$ cat src/rtl/hashclk_rst_seq.sv
// hashclk_rst_seq: qualifies PLL lock, then releases core reset and hash enable in order with a gap.
// Ports: clk (board clock), rst_n (async active-low), pll_locked (async lock flag),
//   sw_reset (sync re-sequence request), core_rst_n/hash_en/ready (registered controls),
//   state (WAIT_LOCK=0 STAGE=1 RUN=2 DRAIN=3), lock_loss_cnt (only with HASHCLK_LOCK_LOSS_CNT_EN).
module hashclk_rst_seq #(
  parameter int LOCK_STABLE_CYCLES = 1024,
  parameter int STAGE_GAP = 16,
  parameter int CNT_W = 8
) (
  input  logic       clk,
  input  logic       rst_n,
  input  logic       pll_locked,
  input  logic       sw_reset,
  output logic       core_rst_n,
  output logic       hash_en,
  output logic       ready,
  output logic [1:0] state
`ifdef HASHCLK_LOCK_LOSS_CNT_EN
  ,
  output logic [CNT_W-1:0] lock_loss_cnt
`endif
);
  localparam int MAX_C = (LOCK_STABLE_CYCLES > STAGE_GAP) ? LOCK_STABLE_CYCLES : STAGE_GAP;
  localparam int TW = $clog2(MAX_C + 1);
  typedef enum logic [1:0] {WAIT_LOCK = 2'd0, STAGE = 2'd1, RUN = 2'd2, DRAIN = 2'd3} state_t;
  state_t state_q, state_d;
  logic [TW-1:0] cnt_q, cnt_d;
  logic [1:0] sync_q;
  logic core_rst_n_q, hash_en_q;
  logic locked_s, lost;
  assign locked_s = sync_q[1];
  assign lost = !locked_s && state_q != WAIT_LOCK;
  always_comb begin
    state_d = state_q;
    case (state_q)
      WAIT_LOCK: state_d = (locked_s && cnt_q == TW'(LOCK_STABLE_CYCLES - 1)) ? STAGE : WAIT_LOCK;
      STAGE:     state_d = !locked_s ? WAIT_LOCK : (cnt_q == TW'(STAGE_GAP - 1)) ? RUN : STAGE;
      RUN:       state_d = !locked_s ? WAIT_LOCK : sw_reset ? DRAIN : RUN;
      default:   state_d = (!locked_s || cnt_q == TW'(STAGE_GAP - 1)) ? WAIT_LOCK : DRAIN;
    endcase
    // counter restarts on any state change and on every unlocked cycle while qualifying
    cnt_d = (state_d != state_q || (state_q == WAIT_LOCK && !locked_s)) ? '0 :
            (state_q == RUN) ? cnt_q : cnt_q + 1'b1;
  end
  always_ff @(posedge clk or negedge rst_n) begin
    if (!rst_n) begin
      sync_q       <= '0;
      state_q      <= WAIT_LOCK;
      cnt_q        <= '0;
      core_rst_n_q <= 1'b0;
      hash_en_q    <= 1'b0;
    end else begin
      sync_q       <= {sync_q[0], pll_locked};
      state_q      <= state_d;
      cnt_q        <= cnt_d;
      core_rst_n_q <= state_d != WAIT_LOCK;
      hash_en_q    <= state_d == RUN;
    end
  end
  assign core_rst_n = core_rst_n_q;
  assign hash_en    = hash_en_q;
  assign ready      = hash_en_q;
  assign state      = state_q;
`ifdef HASHCLK_LOCK_LOSS_CNT_EN
  logic [CNT_W-1:0] llc_q;
  always_ff @(posedge clk or negedge rst_n) begin
    if (!rst_n) llc_q <= '0;
    else if (lost && llc_q != '1) llc_q <= llc_q + 1'b1;
  end
  assign lock_loss_cnt = llc_q;
`else
  logic unused_lost;
  assign unused_lost = lost;
`endif
endmodule

$ cat config.mk
export PLATFORM = asap7
export DESIGN_NAME = hashclk_rst_seq
export DESIGN_NICKNAME = d
export VERILOG_FILES = /design/src/rtl/hashclk_rst_seq.sv
export SDC_FILE = /design/constraint.sdc
export NUM_CORES = 1
export LEC_CHECK = 0
export BUFFER_PORTS_ARGS = -buffer_cell BUFx2_ASAP7_75t_R
export CAP_MARGIN = 0
export CORE_ASPECT_RATIO = 1.1
export CORE_UTILIZATION = 23
export CORNER = TC
export CTS_BUF_LIST = BUFx8_ASAP7_75t_R
export DETAILED_ROUTE_END_ITERATION = 10
export GPL_ROUTABILITY_DRIVEN = 0
export PLACE_DENSITY = 0.38
export SLEW_MARGIN = 20
export SYNTH_ARGS = -nofsm -noshare
export SYNTH_HDL_FRONTEND = slang
export SYNTH_SLANG_ARGS = --single-unit
$ cat constraint.sdc
# times in ps, capacitances in fF
create_clock -name clk -period 390 [get_ports clk]
set_input_delay 19.5 -clock clk [delete_from_list [all_inputs] [get_ports clk]]
set_output_delay 19.5 -clock clk [all_outputs]
set_load 1 [all_outputs]
* Yosys cells after proc, flatten, opt, wreduce, memory -nomap -nowiden
Index checks and enable logic that the tools add are counted.
Word-level totals: flip-flop bits (word level) 17, input bits 4, word-level logic and storage cells 29
Operators by class: reductions and logical operators 7, equal/unequal tests 7, mux-type cells 9, add/subtract/negate cells 1
Operators by type and width (count):
- two-way mux 11 bit | 2
- adder 11 x 1 -> 11 bit, second input constant | 1
- equality test 11 x 10 -> 1 bit, second input constant | 1
- equality test 11 x 4 -> 1 bit, second input constant | 1
- two-way mux 2 bit | 4
- case mux 2 bit (3 select lines) | 1
- equality test 2 bit, second input constant | 2
- equality test 2 x 1 -> 1 bit, second input constant | 1
- logical AND 1 bit | 2
- zero test 2 bit | 1
- logical OR 1 bit | 2
- two-way mux 1 bit | 2
- inequality test 2 bit | 1
- inequality test 2 bit, second input constant | 1
- nonzero test 2 bit | 1
- zero test 1 bit | 1

* Depth between registers and ports, before layout
Gate-level depths: netlist of run 1.
word-level depth 7, depth in mapped cells 7, depth with buffers taken out 5

* Worst setup path after synthesis of run 1
No wires, ideal clock.
kind flip-flop to flip-flop, from register cnt_q[0], to register core_rst_n_q, in the netlist core_rst_n, required time 371.5 ps, data arrival time 289.9 ps, slack 81.6 ps, path buffers 2, stages on the path, launching flop included 8, cell sequence DFFASRHQNx1 > OR4x1 > BUFx6f > OR2x2 > BUFx6f > OR5x1 > NAND3x2 > OR2x6
Between the ends: cells in the longest elaborated chain, start to end 5
RTL lines:
- start, declared | RTL line 27 | logic [TW-1:0] cnt_q, cnt_d;
- start signal, assigned | RTL line 55 | cnt_q <= cnt_d;
- equality test 11 x 4 -> 1 bit or equality test 11 x 10 -> 1 bit (tied branches) | RTL line 37, 39, 36
- two-way mux 2 bit (tied with other cells) (2 in a row) | RTL line 37 | STAGE: state_d = !locked_s ? WAIT_LOCK : (cnt_q == TW'(STAGE_GAP - 1)) ? RUN : STAGE;
- case mux 2 bit (3 select lines) (*) | RTL line 35 | case (state_q)
- net state_d[0] | RTL line 26 | state_t state_q, state_d;
- nonzero test 2 bit (*) | RTL line 56 | core_rst_n_q <= state_d != WAIT_LOCK;
- end signal, assigned | RTL line 50 | core_rst_n_q <= 1'b0;
- end signal, assigned | RTL line 56
- end, declared | RTL line 29 | logic core_rst_n_q, hash_en_q;
Mark *: on every way through the listed nets, which the timed path passes. The rest lies on a longest branch. A chain may end at the register's enable or synchronous reset.

* Worst setup path in the final report of run 1
Same ends and word-level chain as after synthesis.

==> qor.csv, run 1 <==
stage,metric,value,unit
logic_synthesis,synth_cells,110,
placed_design,dp_hpwl,221.8,um
logic_synthesis,synth_top_cell_area_share,42.30,%
power_and_ir_drop,power.switching,0.02500,mW
sta,setup_viol,0,
floorplanning,start_util,23.57,%
final_layout,num-nets-final,143,
sta,fin_crit_sh,83.05,%
status,status,"complete, no violations",
grt,first_global_vias,1030,
grt,grt-ovfl-total,0,
clock_network,cts_made_buffers,3,
routing,m2_length,119,um
power_and_ir_drop,pwr-share-comb,8.9,%
routing,wl_m3,158,um
sta,rsz0062_at_grt,no,
logic_synthesis,synth_flop_cell,DFFASRHQNx1,
logic_synthesis,ys_seq_area_share,42.30,%
routing,vias,1107,
sta,max_slew_margin,55.61,%
job,cap_violations,0,
clock_network,cts.path.max_buffers,2,
floorplanning,ioPinCount,9,
power_and_ir_drop,leakage,13.05,nW
floorplanning,die_area,102.8,um^2
power_and_ir_drop,seqPwrFrac,38.2,%
placed_design,io_buffers,8,
clock_network,root_buffer,BUFx8,
routing,wl_m4,14,um
sta,hold_viol,0,
final_layout,area_growth_syn_to_layout,23.16,%
power_and_ir_drop,p_clk_share,52.9,%
power_and_ir_drop,powerDensity,4579,nW/um^2
grt,grt_first_pass_wirelength,484,um
routing,drt-pass1-iter-count,2,
setup_path,criticalPathCategory,reg2reg,
routing,initialDrtViolationCount,16,
grt,grt_util_all_layers,3.791,%
routing,final_antenna_net_count,0,
clock_network,clk_latency,44,ps
sta,fmax,3.087,GHz
routing,routedWlPerCell,1.510,um
final_layout,drive_gt1_share,21.01,%
logic_synthesis,synth_area,15.24,um^2
clock_network,clk_pin_slew,15,ps
clock_network,cts.htree.levels,1,
setup_path,worst_setup_path_end_kind,register,
final_layout,post-route-util,29.03,%
sta,fin_crit,323.9,ps
logic_synthesis,synth-compound-area-share,20.00,%
final_layout,fillCellCount,339,
logic_synthesis,avgSynthCellArea,0.1385,um^2
logic_synthesis,yosys.area.top_type,DFFASRHQNx1,
sta,fin_skew,1.439,ps
logic_synthesis,netlist_top_cells_area,"DFFASRHQNx1 (42%), AOI22x1 (6.7%), OR3x1 (5.7%)",
final_layout,antenna_cells,0,
logic_synthesis,async_flop_share,100.0,%
floorplanning,die_w,9.760,um
setup_path,cp.arrival,353,ps
floorplanning,die_h,10.54,um
setup_path,r2r_cells,5,
sta,maxSlewViolCount,0,
logic_synthesis,yosys.area_share.simple,27.85,%
logic_synthesis,synth_fa_ha_area_share,0,%
routing,viasPerCell,5.535,
logic_synthesis,synth_common_cells,"INVx1 (18), DFFASRHQNx1 (17), OR3x1 (10), AO21x1 (9), NAND2x1 (8)",
floorplanning,row_count,31,
worst_hold_path,hp-class,in2reg,
sta,worst_pin_slew,142.1,ps
setup_path,start_kind,register,
logic_synthesis,synth_seq_cells,17,
logic_synthesis,synth_warnings,1,
logic_synthesis,yosysUniqueCellTypes,25,
clock_network,clock-sinks,17,
routing,wirelength,302,um
power_and_ir_drop,power.internal,0.06091,mW
clock_network,cts_tree,built,
sta,fin_tns_setup,0,ps
logic_synthesis,synth_xor_area_share,1.053,%
logic_synthesis,synth.most_common_cell,INVx1,
worst_hold_path,min_path_cells,3,
power_and_ir_drop,p_sw_share,29.10,%
power_and_ir_drop,ir_drop,1.256,mV
routing,drc,0,
setup_path,crit_required,419,ps
grt,grt_max_degree,18,
logic_synthesis,synth_comb_area_leader,simple AND/OR/NAND/NOR gates,
setup_path,crit_fanout,9,
clock_network,cts_setup_buffers,0,
floorplanning,coreArea,64.63,um^2
cell families after synthesis:
| group | Yosys count |
|---|---|
| compound gates | 27 |
| xor+xnor | 1 |
| buf+inv | 23 |
| flops | 17 |
| other cells | 1 |
| simple gates | 41 |
stage by stage:
step	setup slack, ps	hold WS, ps	std cells	instance area, um^2	power, mW
after global placement	70.44	24.99	191	17.82	0.04032
after floorplan	81.58	-1.663	126	15.94	0.03827
final	66.10	9.931	200	18.76	0.08593
after global routing	59.27	9.523	200	18.76	0.08921
after detailed placement	69.23	25.23	191	17.82	0.04039
after CTS	67.14	9.434	200	18.76	0.08693
critical path: stages (launching register included):
cell and delay, ps:
DFFASRHQNx1 80, OR4x1 69, OR2x2 45, OR5x1 63
NAND3x2 23, OR2x6 27
state kept, by name, summed over array words and instances, names as in the netlist:
name	count
core_rst_n	1
cnt_q	11
hash_en	1
sync_q	2
state	2
power groups by stage:
stage	Combinational [mW]	Clock (mW)	Sequential [mW]
final	0.00767	0.0454	0.0328
after global routing	0.00823	0.0481	0.0328
after CTS	0.00771	0.0464	0.0328
after detailed placement	0.00686	0	0.0335
after global placement	0.00679	0	0.0335
after floorplan	0.00485	0	0.0334
path summary, 6_finish.rpt:
kind	end	slack, ps	startpoint
setup / recovery	core_rst_n	66	cnt_q[0]
hold / removal	sync_q[0]	10	pll_locked
setup reg to reg	core_rst_n	66	cnt_q[0]
hold reg to reg	sync_q[1]	48	sync_q[0]
max in group asynchronous	cnt_q[9]	321	rst_n
min in group asynchronous	cnt_q[6]	13	rst_n
layout make-up:
class	count	area (um^2)	share of cell area [%]
multi-input cells	69	7.450	39.70
clock buffers	3	0.5249	2.797
clock inverters	1	0.05832	0.3108
repair buffers	13	0.9477	5.050
flip-flops and latches	17	6.444	34.34
inverters	18	0.7873	4.196
well taps	62	1.808	9.635
tie cells	17	0.7436	3.963
layer usage:
metal  share of wire [%]  GRT usage [%]
M2                    39          7.836
M4                   4.6          1.010
M3                    52          8.054
M6                     0              0
M5                   2.6          1.493
M7                     0              0
cell usage in the layout (no fill, tap or decap):
cell / instances
OA211x2: 1
AO32x1: 2
AOI22x1: 7
AND2x2: 3
AND4x1: 4
OA21x2: 3
OR4x1: 5
XNOR2x2: 1
INVx1: 18
AOI21x1: 1
AND5x1: 1
DFFASRHQNx1: 17
OR5x1: 2
OR2x6: 1
NAND2x1: 8
NAND3x2: 1
OR2x2: 2
INVx2: 1
AO21x1: 9
NOR3x1: 2
BUFx8: 3
BUFx2: 13
OR3x1: 10
AND3x1: 2
OAI21x1: 4
TIEHIx1: 17
what timing repair did:
action | in CTS | in global routing
hold endpoints to repair | 18 | 0
hold buffers | 5 | 0
gates resized for setup | 0 | 0
Note: power is estimated with default switching activity, not from simulation.
==> inputs of run 2 (changes only) <==
==> constraint.sdc (replaced) <==
# times in ps, capacitances in fF
create_clock -name clk -period 340 [get_ports clk]
set_input_delay 17 -clock clk [delete_from_list [all_inputs] [get_ports clk]]
set_output_delay 17 -clock clk [all_outputs]
set_load 1 [all_outputs]
==> qor.csv, run 2 (synthesis gave the netlist of run 1 again) <==
stage,metric,value,unit
status,status,"complete, no violations",
sta,hold_viol,0,
setup_path,crit_required,368,ps
grt,grt_util_all_layers,3.680,%
routing,initialDrtViolationCount,35,
clock_network,cts_tree,built,
grt,first_global_vias,1050,
setup_path,criticalPathCategory,reg2reg,
floorplanning,row_count,31,
grt,grt_first_pass_wirelength,475,um
sta,fin_skew,2.291,ps
routing,drc,0,
clock_network,cts_setup_buffers,0,
routing,viasPerCell,5.500,
final_layout,area_growth_syn_to_layout,25.74,%
grt,grt_max_degree,18,
final_layout,final_common_cell,INVx1,
power_and_ir_drop,seqPwrFrac,36.4,%
clock_network,cts.htree.levels,1,
sta,hold-worst-slack,5.802,ps
sta,maxSlewViolCount,0,
final_layout,fin_area,19.16,um^2
setup_path,reg2reg_slack,50,ps
setup_path,cp_num_buf_inv,1,
power_and_ir_drop,power.internal,0.07100,mW
placed_design,dp_hpwl,213.7,um
sta,fmax,3.454,GHz
placed_design,io_buffers,8,
power_and_ir_drop,p_clk_share,53.8,%
setup_path,start_kind,register,
power_and_ir_drop,powerDensity,5299,nW/um^2
power_and_ir_drop,power.switching,0.03051,mW
floorplanning,die_w,9.760,um
floorplanning,coreArea,64.63,um^2
routing,final_antenna_net_count,0,
clock_network,cts_made_buffers,3,
floorplanning,die_h,10.54,um
final_layout,drive_gt1_share,23.24,%
sta,max_slew_margin,68.12,%
sta,setup_viol,0,
placed_design,placed_area,18.25,um^2
worst_hold_path,hp-class,in2reg,
setup_path,path_delay_family,simple AND/OR/NAND/NOR gates,
clock_network,cts.path.max_buffers,2,
clock_network,root_buffer,BUFx8,
clock_network,clk_pin_slew,16,ps
final_layout,regArea,6.444,um^2
sta,worst_slack,50.45,ps
final_layout,num-nets-final,147,
sta,fin_tns_setup,0,ps
power_and_ir_drop,leakage,13.92,nW
placed_design,detailedPlace.worstSlack,53.38,ps
routing,drt-pass1-iter-count,2,
setup_path,crit_path_cell_trace,OR4x1 -> BUFx3 -> OR4x1 -> OR3x1 -> AOI22x1 -> AO21x1,
setup_path,worst_setup_path_end_kind,register,
job,cap_violations,0,
final_layout,regMostFlops,cnt_q,
setup_path,timing.critical_path.mode_cell,OR4x1,
routing,routedWlPerCell,1.456,um
setup_path,crit_path_max_incr_delay,73,ps
clock_network,clk_latency,46,ps
floorplanning,die_area,102.8,um^2
final_layout,largest_reg_flops,11,
floorplanning,ioPinCount,9,
power_and_ir_drop,p_sw_share,30.05,%
sta,fin_crit_sh,85.16,%
final_layout,post-route-util,29.64,%
grt,grt-ovfl-total,0,
sta,fin_crit,289.6,ps
final_layout,final_cells,204,
power_and_ir_drop,finalPower,0.1015,mW
sta,worst_pin_slew,102.0,ps
final_layout,most-common-layout-cells,"INVx1 (18), DFFASRHQNx1 (17), TIEHIx1 (17)",
final_layout,antenna_cells,0,
sta,rsz0062_at_grt,no,
routing,vias,1122,
setup_path,crit_fanout,8,
final_layout,fillCellCount,318,
power_and_ir_drop,pwr-share-comb,9.8,%
setup_path,worst_path_max_delay_cell,DFFASRHQNx1,
clock_network,clock-sinks,17,
final_layout,multi_input_area,7.450,um^2
floorplanning,start_util,23.57,%
routing,wirelength,297,um
placed_design,dp_cells,196,
power_and_ir_drop,ir_drop,1.351,mV
setup_path,cp.arrival,317,ps
## run 2: changes by cell type in the layout (fill, tap and decap cells not counted), sizes merged
| cell | change |
|---|---|
| BUF | +4 |
## run 2: cell type report
type,count,area share (%)
Clock inverter,1,0.4566
Tie cell,17,3.881
Timing Repair Buffer,17,6.849
Inverter,18,4.110
Clock buffer,3,2.740
Sequential cell,17,33.64
Tap cell,62,9.437
Multi-Input combinational cell,69,38.89
## run 2: what timing repair did
action	CTS	global route
hold buffers	4	0
endpoints found under the hold margin	18	0
gates resized for setup	0	0
## run 2: metal layers
metal / part of all wire (%) / track usage, % / routed length, um
M2: 39 / 8.013 / 116
M3: 51 / 7.291 / 150
M4: 6.7 / 1.126 / 20
M5: 3.0 / 1.535 / 9
M6: 0 / 0 / 0
M7: 0 / 0 / 0
## run 2: worst paths after layout
check / endpoint / start / depth (start not counted)
worst max register to register: cnt_q[9] / cnt_q[2] / 6
worst max-delay path: cnt_q[9] / cnt_q[2] / 6
worst min register to register: sync_q[1] / sync_q[0] / 1
max in group asynchronous: sync_q[1] / rst_n / 3
worst min-delay path: sync_q[0] / pll_locked / 3
min in group asynchronous: cnt_q[10] / rst_n / 3
## run 2: worst register-to-register path: cells and delay by family, from the launching register on
family | cells | stage delay (ps)
AO/OA/AOI/OAI | 2 | 34
buffers and inverters | 1 | 29
flip-flops | 1 | 73
AND/OR/NAND/NOR | 3 | 136
## run 2: power by group through the flow
stage	Sequential (mW)	Combinational [mW]	Clock [mW]
2_1_floorplan	0.0383	0.00556	0
6_report	0.0369	0.00996	0.0547
3_3_place_gp	0.0378	0.00929	0
3_5_place_dp	0.0378	0.00927	0
4_1_cts	0.0369	0.0100	0.0556
5_1_grt	0.0370	0.0107	0.0573
==> inputs of run 3 (changes only) <==
--- a/config.mk
+++ b/config.mk
@@ -14,7 +14,7 @@
 export DETAILED_ROUTE_END_ITERATION = 10
 export GPL_ROUTABILITY_DRIVEN = 0
 export PLACE_DENSITY = 0.38
-export SLEW_MARGIN = 20
+export REMOVE_ABC_BUFFERS = 1
 export SYNTH_ARGS = -nofsm -noshare
 export SYNTH_HDL_FRONTEND = slang
 export SYNTH_SLANG_ARGS = --single-unit
==> qor.csv, run 3 (synthesis gave the netlist of run 1 again) <==
stage,metric,value,unit
job,cap_violations,0,
grt,grt_first_pass_wirelength,509,um
power_and_ir_drop,ir_drop,1.341,mV
routing,final_antenna_net_count,0,
clock_network,cts.path.max_buffers,2,
setup_path,r2r_cells,6,
final_layout,antenna_cells,0,
final_layout,largest_reg_flops,11,
floorplanning,coreArea,64.63,um^2
sta,rsz0062_at_grt,no,
sta,setup_viol,0,
clock_network,cts_repair_resize_count,0,
routing,wirelength,306,um
power_and_ir_drop,leakage,13.87,nW
final_layout,area_growth_syn_to_layout,25.55,%
worst_hold_path,min_path_cells,3,
floorplanning,die_h,10.54,um
grt,first_global_vias,1092,
sta,hold_viol,0,
routing,initialDrtViolationCount,19,
setup_path,reg2reg_to,cnt_q[9],
sta,fmax,3.457,GHz
routing,routedWlPerCell,1.500,um
floorplanning,die_area,102.8,um^2
sta,fin_skew,2.528,ps
setup_path,crit_fanout,8,
clock_network,cts.htree.levels,1,
routing,viasPerCell,5.328,
clock_network,root_buffer,BUFx8,
setup_path,worst_setup_path_end_kind,register,
final_layout,regMostFlops,cnt_q,
routing,drc,0,
setup_path,start_kind,register,
placed_design,dp_hpwl,221.6,um
final_layout,most-common-layout-cells,"INVx1 (18), DFFASRHQNx1 (17), TIEHIx1 (17)",
worst_hold_path,worstHoldStart,pll_locked,
placed_design,io_buffers,8,
grt,grt-ovfl-total,0,
floorplanning,start_util,23.57,%
setup_path,reg2reg_slack,51,ps
clock_network,cts_made_buffers,3,
status,status,"complete, no violations",
floorplanning,row_count,31,
grt,grt_max_degree,18,
clock_network,cts_tree,built,
sta,fin_tns_setup,0,ps
sta,fin_crit,289.2,ps
setup_path,crit_required,367,ps
sta,maxSlewViolCount,0,
clock_network,clk_latency,45,ps
placed_design,dp_cells,196,
grt,grt_util_all_layers,3.923,%
clock_network,clock-sinks,17,
worst_hold_path,whs_endpoint,sync_q[0],
sta,fin_crit_sh,85.07,%
setup_path,r2r-start,cnt_q[2],
setup_path,cp.arrival,316,ps
final_layout,num-nets-final,147,
power_and_ir_drop,powerDensity,5195,nW/um^2
final_layout,post-route-util,29.60,%
sta,worst_pin_slew,103.7,ps
setup_path,critPathLaunch,cnt_q[2],
worst_hold_path,hp-class,in2reg,
setup_path,criticalPathCategory,reg2reg,
final_layout,final_common_cell,INVx1,
routing,drt-pass1-iter-count,2,
floorplanning,die_w,9.760,um
floorplanning,ioPinCount,9,
final_layout,final_cells,204,
clock_network,clk_pin_slew,16,ps
final_layout,fillCellCount,332,
routing,vias,1087,
sta,max_slew_margin,67.58,%
final_layout,drive_gt1_share,23.24,%
[run 3: worst max path at each step]
stage / cells past startpoint / endpoint / slack, ps
floorplan: 5 / core_rst_n / 33
global placement: 6 / cnt_q[9] / 53
detailed placement: 6 / cnt_q[9] / 53
CTS: 6 / cnt_q[9] / 51
global route: 6 / cnt_q[9] / 41
finish: 6 / cnt_q[9] / 51
[run 3: worst max-delay path: stages (launching register included)]
cell         delay [ps]
DFFASRHQNx1          73
OR4x1                47
BUFx3                28
OR4x1                51
OR3x1                36
AOI22x1              15
AO21x1               19
[run 3: metal layers]
layer  wire [um]  global-route usage, %  vias up
M1             -                      -      432
M2           129                  8.227      616
M3           156                  7.993       31
M4            10                  1.126        8
M5             9                  1.783        0
M6             0                      0        0
M7             0                      0        -
[run 3: per-stage QoR]
step	worst slack [ps]	total power, mW	cell area, um^2	hold WS (ps)
after floorplan	32.84	0.04390	15.43	-4.163
after global placement	53.29	0.04714	18.25	22.44
after detailed placement	53.31	0.04710	18.25	22.49
after CTS	51.06	0.1009	19.13	5.848
after global routing	40.86	0.1028	19.13	6.231
final	50.76	0.09937	19.13	6.536
[run 3: cell type report]
| class | count | area, um^2 | area share, % |
|---|---|---|---|
| multi-input combinational | 69 | 7.450 | 38.95 |
| sequential | 17 | 6.444 | 33.69 |
| tap | 62 | 1.808 | 9.451 |
| timing repair buffer | 17 | 1.312 | 6.860 |
| inverter | 18 | 0.7873 | 4.116 |
| tie | 17 | 0.7436 | 3.887 |
| clock buffer | 3 | 0.5249 | 2.744 |
| clock inverter | 1 | 0.05832 | 0.3049 |
[run 3: power by group]
group	internal, mW	switching (mW)
Sequential	0.0361	0.000888
Combinational	0.00347	0.00653
Clock	0.0308	0.0216
Total	0.0703	0.0290
[run 3: what timing repair did]
item,CTS,global route
setup buffers,0,0
hold buffers,4,0
endpoints found under the hold margin,18,0
